`src/rtl/risc_defs_pkg.sv`:
```
// Shared definitions for the risc core run controller: state encoding and
// default sequencing constants.
package risc_defs;

  typedef enum logic [2:0] {
    ST_IDLE = 3'd0,
    ST_HOLD = 3'd1,
    ST_RUN  = 3'd2,
    ST_DONE = 3'd3,
    ST_TOUT = 3'd4
  } run_state_e;

  localparam int unsigned DEF_HOLD_CYCLES = 4;
  localparam int unsigned DEF_TIMEOUT     = 1024;
  localparam int unsigned DEF_CNT_W       = 32;
  localparam int unsigned HOLD_CNT_W      = 8;

  // The core is out of reset while running and after a clean end of program,
  // so its architectural state can be inspected once halted.
  function automatic logic core_released(run_state_e s);
    return (s == ST_RUN) || (s == ST_DONE);
  endfunction

endpackage

```
`src/rtl/risc_cycle_counter.sv`:
```
// Saturating up-counter with synchronous clear; clear wins over enable and
// the count sticks at all-ones instead of wrapping.
module risc_cycle_counter #(
  parameter int unsigned W = 32
) (
  input  logic         clk_i,
  input  logic         rst_ni,
  input  logic         clear_i,
  input  logic         enable_i,
  output logic [W-1:0] count_o
);

  logic [W-1:0] count_q, count_d;

  always_comb begin
    count_d = count_q;
    if (clear_i) begin
      count_d = '0;
    end else if (enable_i && (count_q != '1)) begin
      count_d = count_q + 1'b1;
    end
  end

  always_ff @(posedge clk_i or negedge rst_ni) begin
    if (!rst_ni) begin
      count_q <= '0;
    end else begin
      count_q <= count_d;
    end
  end

  assign count_o = count_q;

endmodule

```
`src/rtl/risc_run_ctrl.sv`:
```
// Run controller for the risc core: holds the core in reset, releases it for
// a program run and ends the run on end-of-program, watchdog expiry or abort.
module risc_run_ctrl
  import risc_defs::*;
#(
  parameter int unsigned HOLD_CYCLES = DEF_HOLD_CYCLES,
  parameter int unsigned TIMEOUT     = DEF_TIMEOUT,
  parameter int unsigned CNT_W       = DEF_CNT_W
) (
  input  logic             clk,
  input  logic             reset,
  input  logic             start,
  input  logic             abort,
  input  logic             eop,
  output logic             core_rst_n,
  output logic             run,
  output logic             done,
  output logic             timeout,
  output logic [CNT_W-1:0] cycle_count
);

  localparam logic [HOLD_CNT_W-1:0] HOLD_LAST = HOLD_CNT_W'(HOLD_CYCLES - 1);
  localparam logic [CNT_W-1:0]      WDOG_LAST = CNT_W'(TIMEOUT - 1);
  localparam bit                    WDOG_EN   = (TIMEOUT != 0);

  run_state_e            state_q, state_d;
  logic [HOLD_CNT_W-1:0] hold_cnt_q, hold_cnt_d;
  logic                  core_rst_n_q, core_rst_n_d;
  logic                  run_q, run_d;
  logic                  done_q, done_d;
  logic                  tout_q, tout_d;
  logic                  launch;
  logic                  wdog_hit;

  assign launch   = start && !abort &&
                    ((state_q == ST_IDLE) || (state_q == ST_DONE) || (state_q == ST_TOUT));
  assign wdog_hit = WDOG_EN && (cycle_count == WDOG_LAST);

  // The edge that leaves RUN, including an abort, still counts as a RUN cycle.
  risc_cycle_counter #(
    .W (CNT_W)
  ) u_cycle_counter (
    .clk_i    (clk),
    .rst_ni   (reset),
    .clear_i  (launch),
    .enable_i (state_q == ST_RUN),
    .count_o  (cycle_count)
  );

  always_ff @(posedge clk or negedge reset) begin
    if (!reset) begin
      state_q      <= ST_IDLE;
      hold_cnt_q   <= '0;
      core_rst_n_q <= 1'b0;
      run_q        <= 1'b0;
      done_q       <= 1'b0;
      tout_q       <= 1'b0;
    end else begin
      state_q      <= state_d;
      hold_cnt_q   <= hold_cnt_d;
      core_rst_n_q <= core_rst_n_d;
      run_q        <= run_d;
      done_q       <= done_d;
      tout_q       <= tout_d;
    end
  end

  always_comb begin
    state_d    = state_q;
    hold_cnt_d = hold_cnt_q;
    if (abort) begin
      state_d = ST_IDLE;
    end else begin
      unique case (state_q)
        ST_IDLE, ST_DONE, ST_TOUT: begin
          if (start) begin
            state_d    = ST_HOLD;
            hold_cnt_d = '0;
          end
        end
        ST_HOLD: begin
          if (hold_cnt_q == HOLD_LAST) begin
            state_d = ST_RUN;
          end else begin
            hold_cnt_d = hold_cnt_q + 1'b1;
          end
        end
        ST_RUN: begin
          if (eop) begin
            state_d = ST_DONE;
          end else if (wdog_hit) begin
            state_d = ST_TOUT;
          end
        end
        default: state_d = ST_IDLE;
      endcase
    end
  end

  // Outputs are decoded from the next state so they appear registered in the
  // same cycle as the state they describe.
  always_comb begin
    core_rst_n_d = core_released(state_d);
    run_d        = (state_d == ST_RUN);
    done_d       = done_q;
    tout_d       = tout_q;
    if (launch) begin
      done_d = 1'b0;
      tout_d = 1'b0;
    end else if (state_q == ST_RUN) begin
      if (state_d == ST_DONE) begin
        done_d = 1'b1;
      end
      if (state_d == ST_TOUT) begin
        tout_d = 1'b1;
      end
    end
  end

  assign core_rst_n = core_rst_n_q;
  assign run        = run_q;
  assign done       = done_q;
  assign timeout    = tout_q;

endmodule

```
`config.mk`:
```
export PLATFORM = asap7
export DESIGN_NAME = risc_run_ctrl
export DESIGN_NICKNAME = d
export VERILOG_FILES = /design/src/rtl/risc_defs_pkg.sv /design/src/rtl/risc_cycle_counter.sv /design/src/rtl/risc_run_ctrl.sv
export SDC_FILE = /design/constraint.sdc
export NUM_CORES = 1
export LEC_CHECK = 0
export CORE_ASPECT_RATIO = 1.75
export CORE_MARGIN = 1
export CORE_UTILIZATION = 50
export CORNER = BC
export CTS_BUF_LIST = BUFx4_ASAP7_75t_R
export DETAILED_ROUTE_END_ITERATION = 8
export DONT_BUFFER_PORTS = 1
export PLACE_DENSITY_LB_ADDON = 0.1
export SLEW_MARGIN = 20
export SYNTH_ARGS = -nofsm -noshare
export SYNTH_HDL_FRONTEND = slang
export SYNTH_SLANG_ARGS = --single-unit
export TNS_END_PERCENT = 20
```
`constraint.sdc`:
```
# times in ps, capacitances in fF
create_clock -name clk -period 257 [get_ports clk]
set_input_delay 25.7 -clock clk [delete_from_list [all_inputs] [get_ports clk]]
set_output_delay 25.7 -clock clk [all_outputs]
set_load 5 [all_outputs]
```
==> out/metrics.yaml, run 1 <==
slew_violations: 0
cts_tree: "done"
dpl-instance-area_um2: 47.7
htree_levels: 2
setup_viol: 0
ys_seq_elements: 46
power_frac_clock_pct: 27.3
rr_worst_depth: 6
netlist_top_cells_count: "DFFASRHQNx1, INVx1, AND3x1, AO21x1, OR3x1"
p_total_uw: 547
ir_worst_vdd_v: 0.00264
setup.worst_path.class: "flop to flop"
vias_per_cell: 6.95
antenna_cells: 0
cp.required_ps: 287
cap_violations: 0
worst-path-max-fanout: 37
fin_nets: 384
port_buffers: 0
yosys.area.top_type: "DFFASRHQNx1"
dr_total_vias: 3259
cts.clk_slew.worst_paths_ps: 20
grt_max_degree: 47
setup_ws_ps: 3.23
cts_max_path_buffers: 2
grt_first_pass_wirelength_um: 1470
critPathArrivalTime_ps: 284
regToRegStartpoint: "u_cycle_counter.count_o[2]"
end_kind: "flop"
syn_area_um2: 42.7
synth.distinct_cells: 36
syn_area_per_cell_um2: 0.137
finalHoldViolCount: 0
dp_slack_ps: 14.0
dp_hpwl_um: 708
tns_ps: 0
die_x_um: 8.99
worstSetupStartpointType: "flop"
stdcell_count: 469
r2r_end: "u_cycle_counter.count_o[4]"
grt_pass1_vias: 2984
core_area_um2: 84.0
cts_buffers: 5
reg2reg_slack_ps: 3
fin_area_um2: 48.9
cts_sinks: 46
seq_area_frac_synth_pct: 40.8
die_height_um: 14.2
switching_share_pct: 39.5
slew-limit-headroom_pct: 49.0
num_rows: 45
status: "completed"
post-route-period-util_pct: 98.7
power_density_nw_per_um2: 11200
synth_ff_type: "DFFASRHQNx1"
cts-root-buf: "BUFx4"
gp_routability_congestion: 0.573
track_usage_pct: 9.35
drc: 0
rsz0062_at_grt: "no"
dr.pass1.iters: 4
synthMostInstantiatedCell: "DFFASRHQNx1"
io_pins: 41
wl_per_cell_um: 2.01
grt-ovfl-total: 0
async_flop_share_pct: 100
syn_inst: 313
drtIter0Drc: 44
syn2layout_area_growth_pct: 14.4
cts_setup_buffers: 0
start_util_pct: 50.9
p_leak_nw: 24.6
p_sw_uw: 216
placed_cells_incl_taps: 455
fin_crit_ps: 254
fin_skew_ps: 3.00
ant_nets: 0
combPwrFrac_pct: 29.8
yosysWarningCount: 1
insertion_delay_ps: 43
drt_wl_total_um: 943
seq_power_share_pct: 42.9
synth.area.top_cells: "DFFASRHQNx1, AND3x1, INVx1"
dieArea_um2: 128
fmax_mhz: 3940
p_int_uw: 330
synth_top_area_share_pct: 40.8
drive_above_1_share_pct: 24.3
worstMarginPinSlew_ps: 163
cts_resized: 0
hold_path.class: "input port to async pin"
==> critical path: stages, from the launching register on <==
cell and delay, ps:
DFFASRHQNx1 51, OR4x1 42, OR3x2 35, OR4x1 28, BUFx6f 21, NAND2x1 23, AND3x2 23
==> cell usage in the layout, fill, tap and decap left out, types with 2 or more instances in the layout <==
master / Yosys / layout
AND2x2: 8 / 8
AND3x1: 24 / 24
AND3x2: 3 / 3
AND4x1: 7 / 7
AND4x2: 8 / 8
AND5x1: 7 / 7
AO21x1: 20 / 20
AO221x1: 2 / 2
AOI211x1: 4 / 4
AOI21x1: 12 / 12
AOI221x1: 2 / 2
BUFx2: 9 / 7
BUFx3: 1 / 20
BUFx4: 0 / 7
DFFASRHQNx1: 46 / 46
INVx1: 45 / 45
NAND2x1: 12 / 12
NAND2x2: 2 / 2
NOR2x1: 12 / 12
NOR3x1: 7 / 7
OA211x2: 5 / 5
OA21x2: 12 / 12
OAI21x1: 8 / 8
OR2x2: 14 / 14
OR3x1: 15 / 15
OR4x1: 12 / 12
OR5x1: 3 / 3
TIEHIx1: 1 / 46
XNOR2x2: 2 / 2
==> power groups by stage <==
stage / Clock [mW] / Combinational, mW / Sequential, mW
finish: 0.149 / 0.163 / 0.234
detailed placement: 0 / 0.153 / 0.240
floorplan: 0 / 0.150 / 0.228
global placement: 0 / 0.151 / 0.239
global route: 0.157 / 0.169 / 0.237
CTS: 0.151 / 0.162 / 0.235
==> worst max path at each step <==
stage	startpoint	end	slack [ps]	cells after the start
finish	u_cycle_counter.count_o[2]	u_cycle_counter.count_o[4]	3	6
global route	u_cycle_counter.count_o[2]	u_cycle_counter.count_o[17]	5	6
CTS	u_cycle_counter.count_o[2]	u_cycle_counter.count_o[1]	13	6
detailed placement	u_cycle_counter.count_o[2]	u_cycle_counter.count_o[1]	14	6
global placement	u_cycle_counter.count_o[2]	u_cycle_counter.count_o[1]	19	6
floorplan	u_cycle_counter.count_o[21]	u_cycle_counter.count_o[1]	23	7
==> per-stage QoR <==
step | hold WS (ps) | util, %
finish | 5.77 | 58.2
global route | 5.85 | 58.2
CTS | 6.36 | 58.2
detailed placement | 10.0 | 56.8
global placement | 9.69 | 56.8
floorplan | 8.80 | -
==> flip-flops by register name, summed over array words and instances, names as in the netlist <==
signal and flops:
hold_cnt_q 8, run 1, state_q 2, u_cycle_counter.count_o 32
core_rst_n 1, timeout 1, done 1
==> logic make-up after synthesis <==
family,after synthesis,share of synthesized area (%)
xor gates and xnor gates,2,0.750
buffers and inverters,59,8.25
DFF,46,40.8
other,1,0.102
AOI/OAI and AO/OA,67,17.7
and+or+nand+nor,138,32.4
==> cell type report <==
class                      instances  area, µm²
clock buffer                       7      0.714
fill                             492       35.1
inverter                          45       1.97
multi-input combinational        207       21.7
sequential                        46       17.4
tap                               90       2.62
tie                               46       2.01
timing repair buffer              28       2.41
==> timing repair <==
action                                 CTS  global route
setup endpoints to repair                0             0
endpoints found under the hold margin   52             0
hold buffers                             7             0
==> per-layer routing <==
layer | wire, µm | up-vias | global-route usage (%)
M3 | 550 | 202 | 23.0
M4 | 78 | 41 | 2.81
M1 | - | 1187 | -
M5 | 37 | 0 | 2.78
M6 | 0 | 0 | 0
M2 | 276 | 1829 | 16.0
M7 | 0 | - | 0
Note: power is estimated with default switching activity, not from simulation.
==> run 2, diff against run 1 <==
- CORE_UTILIZATION: 50 -> 42
- RECOVER_POWER: not set -> 25
==> out/metrics.yaml, run 2 (synthesized netlist as in run 1, its figures left out) <==
fin_nets: 387
dieArea_um2: 148
setup.worst_path.class: "flop to flop"
p_total_uw: 540
dr_total_vias: 3158
multi_input_comb_area_um2: 21.7
insertion_delay_ps: 44
m4_wirelength_um: 60
cts_tree: "done"
port_buffers: 0
drive_above_1_share_pct: 24.9
p_sw_uw: 223
highest_layer: "M5"
seq_power_share_pct: 43.1
cts.clk_slew.worst_paths_ps: 21
worst-path-max-fanout: 29
vias_per_cell: 6.58
fin_skew_ps: 3.21
ant_nets: 0
drt_wl_total_um: 1010
fmax_mhz: 4090
fin_crit_ps: 245
combPwrFrac_pct: 31.1
worstSetupStartpointType: "flop"
num_rows: 49
critPathArrivalTime_ps: 275
grt_max_degree: 47
power_frac_clock_pct: 25.8
setup_viol: 0
regArea_um2: 17.4
ir_worst_vdd_v: 0.00348
start_util_pct: 42.7
grt_first_pass_wirelength_um: 1560
slew_violations: 0
core_area_um2: 100
cts_buffers: 5
post-route-period-util_pct: 95.2
worstMarginPinSlew_ps: 157
p_int_uw: 317
end_kind: "flop"
cts_max_path_buffers: 2
track_usage_pct: 8.62
cp.required_ps: 287
cts_sinks: 46
rsz0062_at_grt: "no"
syn2layout_area_growth_pct: 15.5
finalHoldViolCount: 0
drc: 0
switching_share_pct: 41.2
n_fill_cell: 588
wl_m2_um: 320
dpl-instance-area_um2: 48.2
status: "completed"
dr.pass1.iters: 3
grt_pass1_vias: 3092
die_height_um: 15.3
antenna_cells: 0
grt-ovfl-total: 0
p_leak_nw: 25.1
power_density_nw_per_um2: 10900
largest_register_ff_count: 32
cap_violations: 0
fin_area_um2: 49.4
wl_m3_um: 593
cts-root-buf: "BUFx4"
htree_levels: 2
cts_setup_buffers: 0
cts_resized: 0
drtIter0Drc: 65
hold_path.class: "input port to flop"
mostFrequentLayoutCells: "DFFASRHQNx1, TIEHIx1, INVx1, AND3x1, BUFx3"
slew-limit-headroom_pct: 51.0
dp_hpwl_um: 762
die_x_um: 9.63
final_core_util_pct: 49.4
gp_routability_congestion: 0.550
tns_ps: 0
wl_per_cell_um: 2.11
io_pins: 41
run 2: changes by cell type in the layout (fill, tap and decap cells not counted), sizes merged:
cell | before | now
BUF | 35 | 36
INV | 45 | 47
run 2: power by group through the flow:
| stage | Combinational (mW) | Sequential [mW] | Clock [mW] |
|---|---|---|---|
| 4_1_cts | 0.168 | 0.233 | 0.140 |
| 6_report | 0.168 | 0.233 | 0.139 |
| 2_1_floorplan | 0.150 | 0.228 | 0 |
| 3_3_place_gp | 0.157 | 0.237 | 0 |
| 5_1_grt | 0.176 | 0.235 | 0.145 |
| 3_5_place_dp | 0.158 | 0.238 | 0 |
run 2: worst paths after layout:
check | startpoint | endpoint | slack (ps) | cells past startpoint
setup / recovery | u_cycle_counter.count_o[0] | u_cycle_counter.count_o[15] | 12 | 6
hold / removal | abort | state_q[0] | 5 | 3
setup reg to reg | u_cycle_counter.count_o[0] | u_cycle_counter.count_o[15] | 12 | 6
hold reg to reg | timeout | timeout | 40 | 1
max in group asynchronous | reset | u_cycle_counter.count_o[22] | 216 | 1
min in group asynchronous | reset | u_cycle_counter.count_o[9] | 11 | 1
run 2: metrics by stage:
stage          hold slack (ps)  std cells  setup slack [ps]
3_5_place_dp              13.7        466              18.5
3_3_place_gp              12.1        466              21.8
2_1_floorplan             8.80        358              22.5
6_report                  5.06        480              12.4
4_1_cts                   4.93        480              16.2
5_1_grt                   5.70        480              6.25
run 2: routing by layer:
metal	vias to the layer above	global-route usage, %
M1	1193	-
M2	1802	15.0
M3	127	21.3
M4	36	2.31
M5	0	2.50
M6	0	0
M7	-	0
run 2: cell type report:
| type | instances | area share (%) |
|---|---|---|
| Clock inverter | 2 | 0.236 |
| Tap cell | 98 | 5.79 |
| Timing Repair Buffer | 31 | 5.52 |
| Inverter | 45 | 3.99 |
| Tie cell | 46 | 4.08 |
| Clock buffer | 5 | 1.03 |
| Sequential cell | 46 | 35.3 |
| Multi-Input combinational cell | 207 | 44.0 |
run 2: timing repair:
action	4_1_cts	5_1_grt
hold buffers	7	0
endpoints found under the hold margin	52	0
setup endpoints to repair	0	0
run 2: critical path: stages, from the launching register on:
cell         delay, ps
DFFASRHQNx1         51
OR4x1               41
OR3x2               36
OR4x1               30
BUFx6f              24
AO221x1             30
AOI21x1             10
==> run 3, diff against run 2 <==
- CORE_UTILIZATION: 42 -> 31
==> out/metrics.yaml, run 3 (synthesized netlist as in run 1, its figures left out) <==
cts_tree: "done"
ant_nets: 0
slowest_stage: "DFFASRHQNx1"
worstSetupStartpointType: "flop"
fin_skew_ps: 3.38
critPathArrivalTime_ps: 275
whs_endpoint: "state_q[0]"
fmax_mhz: 4110
rr_worst_depth: 6
cp.required_ps: 289
post-route-period-util_pct: 94.8
min-delay-start: "abort"
finalHoldViolCount: 0
grt-ovfl-total: 0
setup_viol: 0
insertion_delay_ps: 44
track_usage_pct: 6.89
dieArea_um2: 191
num_rows: 57
syn2layout_area_growth_pct: 17.6
gp_routability_congestion: 0.519
cts-root-buf: "BUFx4"
end_kind: "flop"
grt_first_pass_wirelength_um: 1630
core_area_um2: 135
setup.worst_path.class: "flop to flop"
cts.clk_slew.worst_paths_ps: 22
worstPathCellList: "OR4x2, OR3x2, OR4x1, BUFx6f, NAND2x2, AND3x2"
die_x_um: 10.9
tns_ps: 0
slew_violations: 0
grt_pass1_vias: 2990
ir_worst_vdd_v: 0.00354
largest_register_ff_count: 32
final_core_util_pct: 37.1
reg2reg_slack_ps: 13
die_height_um: 17.5
antenna_cells: 0
fin_nets: 390
setup_ws_ps: 13.5
drt_wl_total_um: 1070
cap_violations: 0
power_density_nw_per_um2: 11100
p_total_uw: 559
grt_max_degree: 47
io_pins: 41
drc: 0
worstMarginPinSlew_ps: 170
hold_path.class: "input port to flop"
timing.critical_path.buf_inv: 1
status: "completed"
drtIter0Drc: 82
cpLargestDelayFamily: "simple AND/OR/NAND/NOR gates"
cts_max_path_buffers: 2
regToRegStartpoint: "u_cycle_counter.count_o[2]"
port_buffers: 0
r2r_end: "u_cycle_counter.count_o[4]"
rsz0062_at_grt: "no"
p_leak_nw: 25.7
slew-limit-headroom_pct: 47.0
cts_buffers: 5
start_util_pct: 31.6
cts_sinks: 46
dr.pass1.iters: 3
dr_total_vias: 3202
dp_slack_ps: 15.6
max_stage_delay_ps: 51
wl_per_cell_um: 2.13
dp_hpwl_um: 798
vias_per_cell: 6.40
min_delay_path_depth: 3
htree_levels: 2
worst-path-max-fanout: 37
drive_above_1_share_pct: 26.2
mostFrequentLayoutCells: "DFFASRHQNx1, TIEHIx1, INVx1, BUFx3, AND3x1"
fin_crit_ps: 244
==> run 3: per-stage QoR <==
| step | instance area [µm²] | instances | hold slack [ps] |
|---|---|---|---|
| floorplan | 44.7 | 358 | 8.80 |
| global placement | 48.6 | 481 | 10.4 |
| detailed placement | 48.6 | 481 | 12.0 |
| CTS | 49.8 | 496 | 4.09 |
| global route | 50.3 | 500 | 4.53 |
| finish | 50.3 | 500 | 5.40 |
==> run 3: timing repair <==
| item | 4_1_cts | 5_1_grt |
|---|---|---|
| endpoints found under the hold margin | 52 | 0 |
| gates resized for setup | 0 | 2 |
| hold buffers | 7 | 0 |
| setup buffers | 0 | 4 |
| setup endpoints to repair | 0 | 4 |
==> run 3: worst max path at each step <==
stage | from | endpoint | slack (ps) | cells past startpoint
after floorplan | u_cycle_counter.count_o[21] | u_cycle_counter.count_o[1] | 23 | 7
after detailed placement | u_cycle_counter.count_o[2] | u_cycle_counter.count_o[4] | 16 | 6
final | u_cycle_counter.count_o[2] | u_cycle_counter.count_o[4] | 13 | 6
after global routing | u_cycle_counter.count_o[1] | u_cycle_counter.count_o[4] | 12 | 6
after global placement | u_cycle_counter.count_o[2] | u_cycle_counter.count_o[1] | 17 | 6
after CTS | u_cycle_counter.count_o[2] | u_cycle_counter.count_o[4] | 13 | 6
==> run 3: layout make-up <==
type	instances	area (µm²)
flip-flops and latches	46	17.4
inverters	45	1.97
clock buffers	5	0.510
repair buffers	34	2.99
multi-input cells	207	21.8
fillers	714	85.2
well taps	114	3.32
clock inverters	3	0.219
tie cells	46	2.01
==> run 3: where the power goes <==
group,leakage [nW],switching [mW],internal [mW]
clock,0.527,0.0982,0.0529
sequential,4.63,0.0307,0.196
combinational,20.5,0.103,0.0782
total,25.7,0.232,0.327
==> run 3: layer usage <==
metal / track usage, % / up-vias / part of all wire, % / wire length, µm
M2: 12.3 / 1849 / 32 / 340
M1: - / 1200 / - / -
M5: 1.51 / 0 / 2.2 / 24
M6: 0 / 0 / 0 / 0
M7: 0 / - / 0 / 0
M3: 17.3 / 126 / 60 / 637
M4: 1.80 / 27 / 6.0 / 64
==> run 3: tightest hold or removal path, cell delays in order <==
cell and delay, ps:
BUFx2 16, NOR2x1 9, BUFx2 12
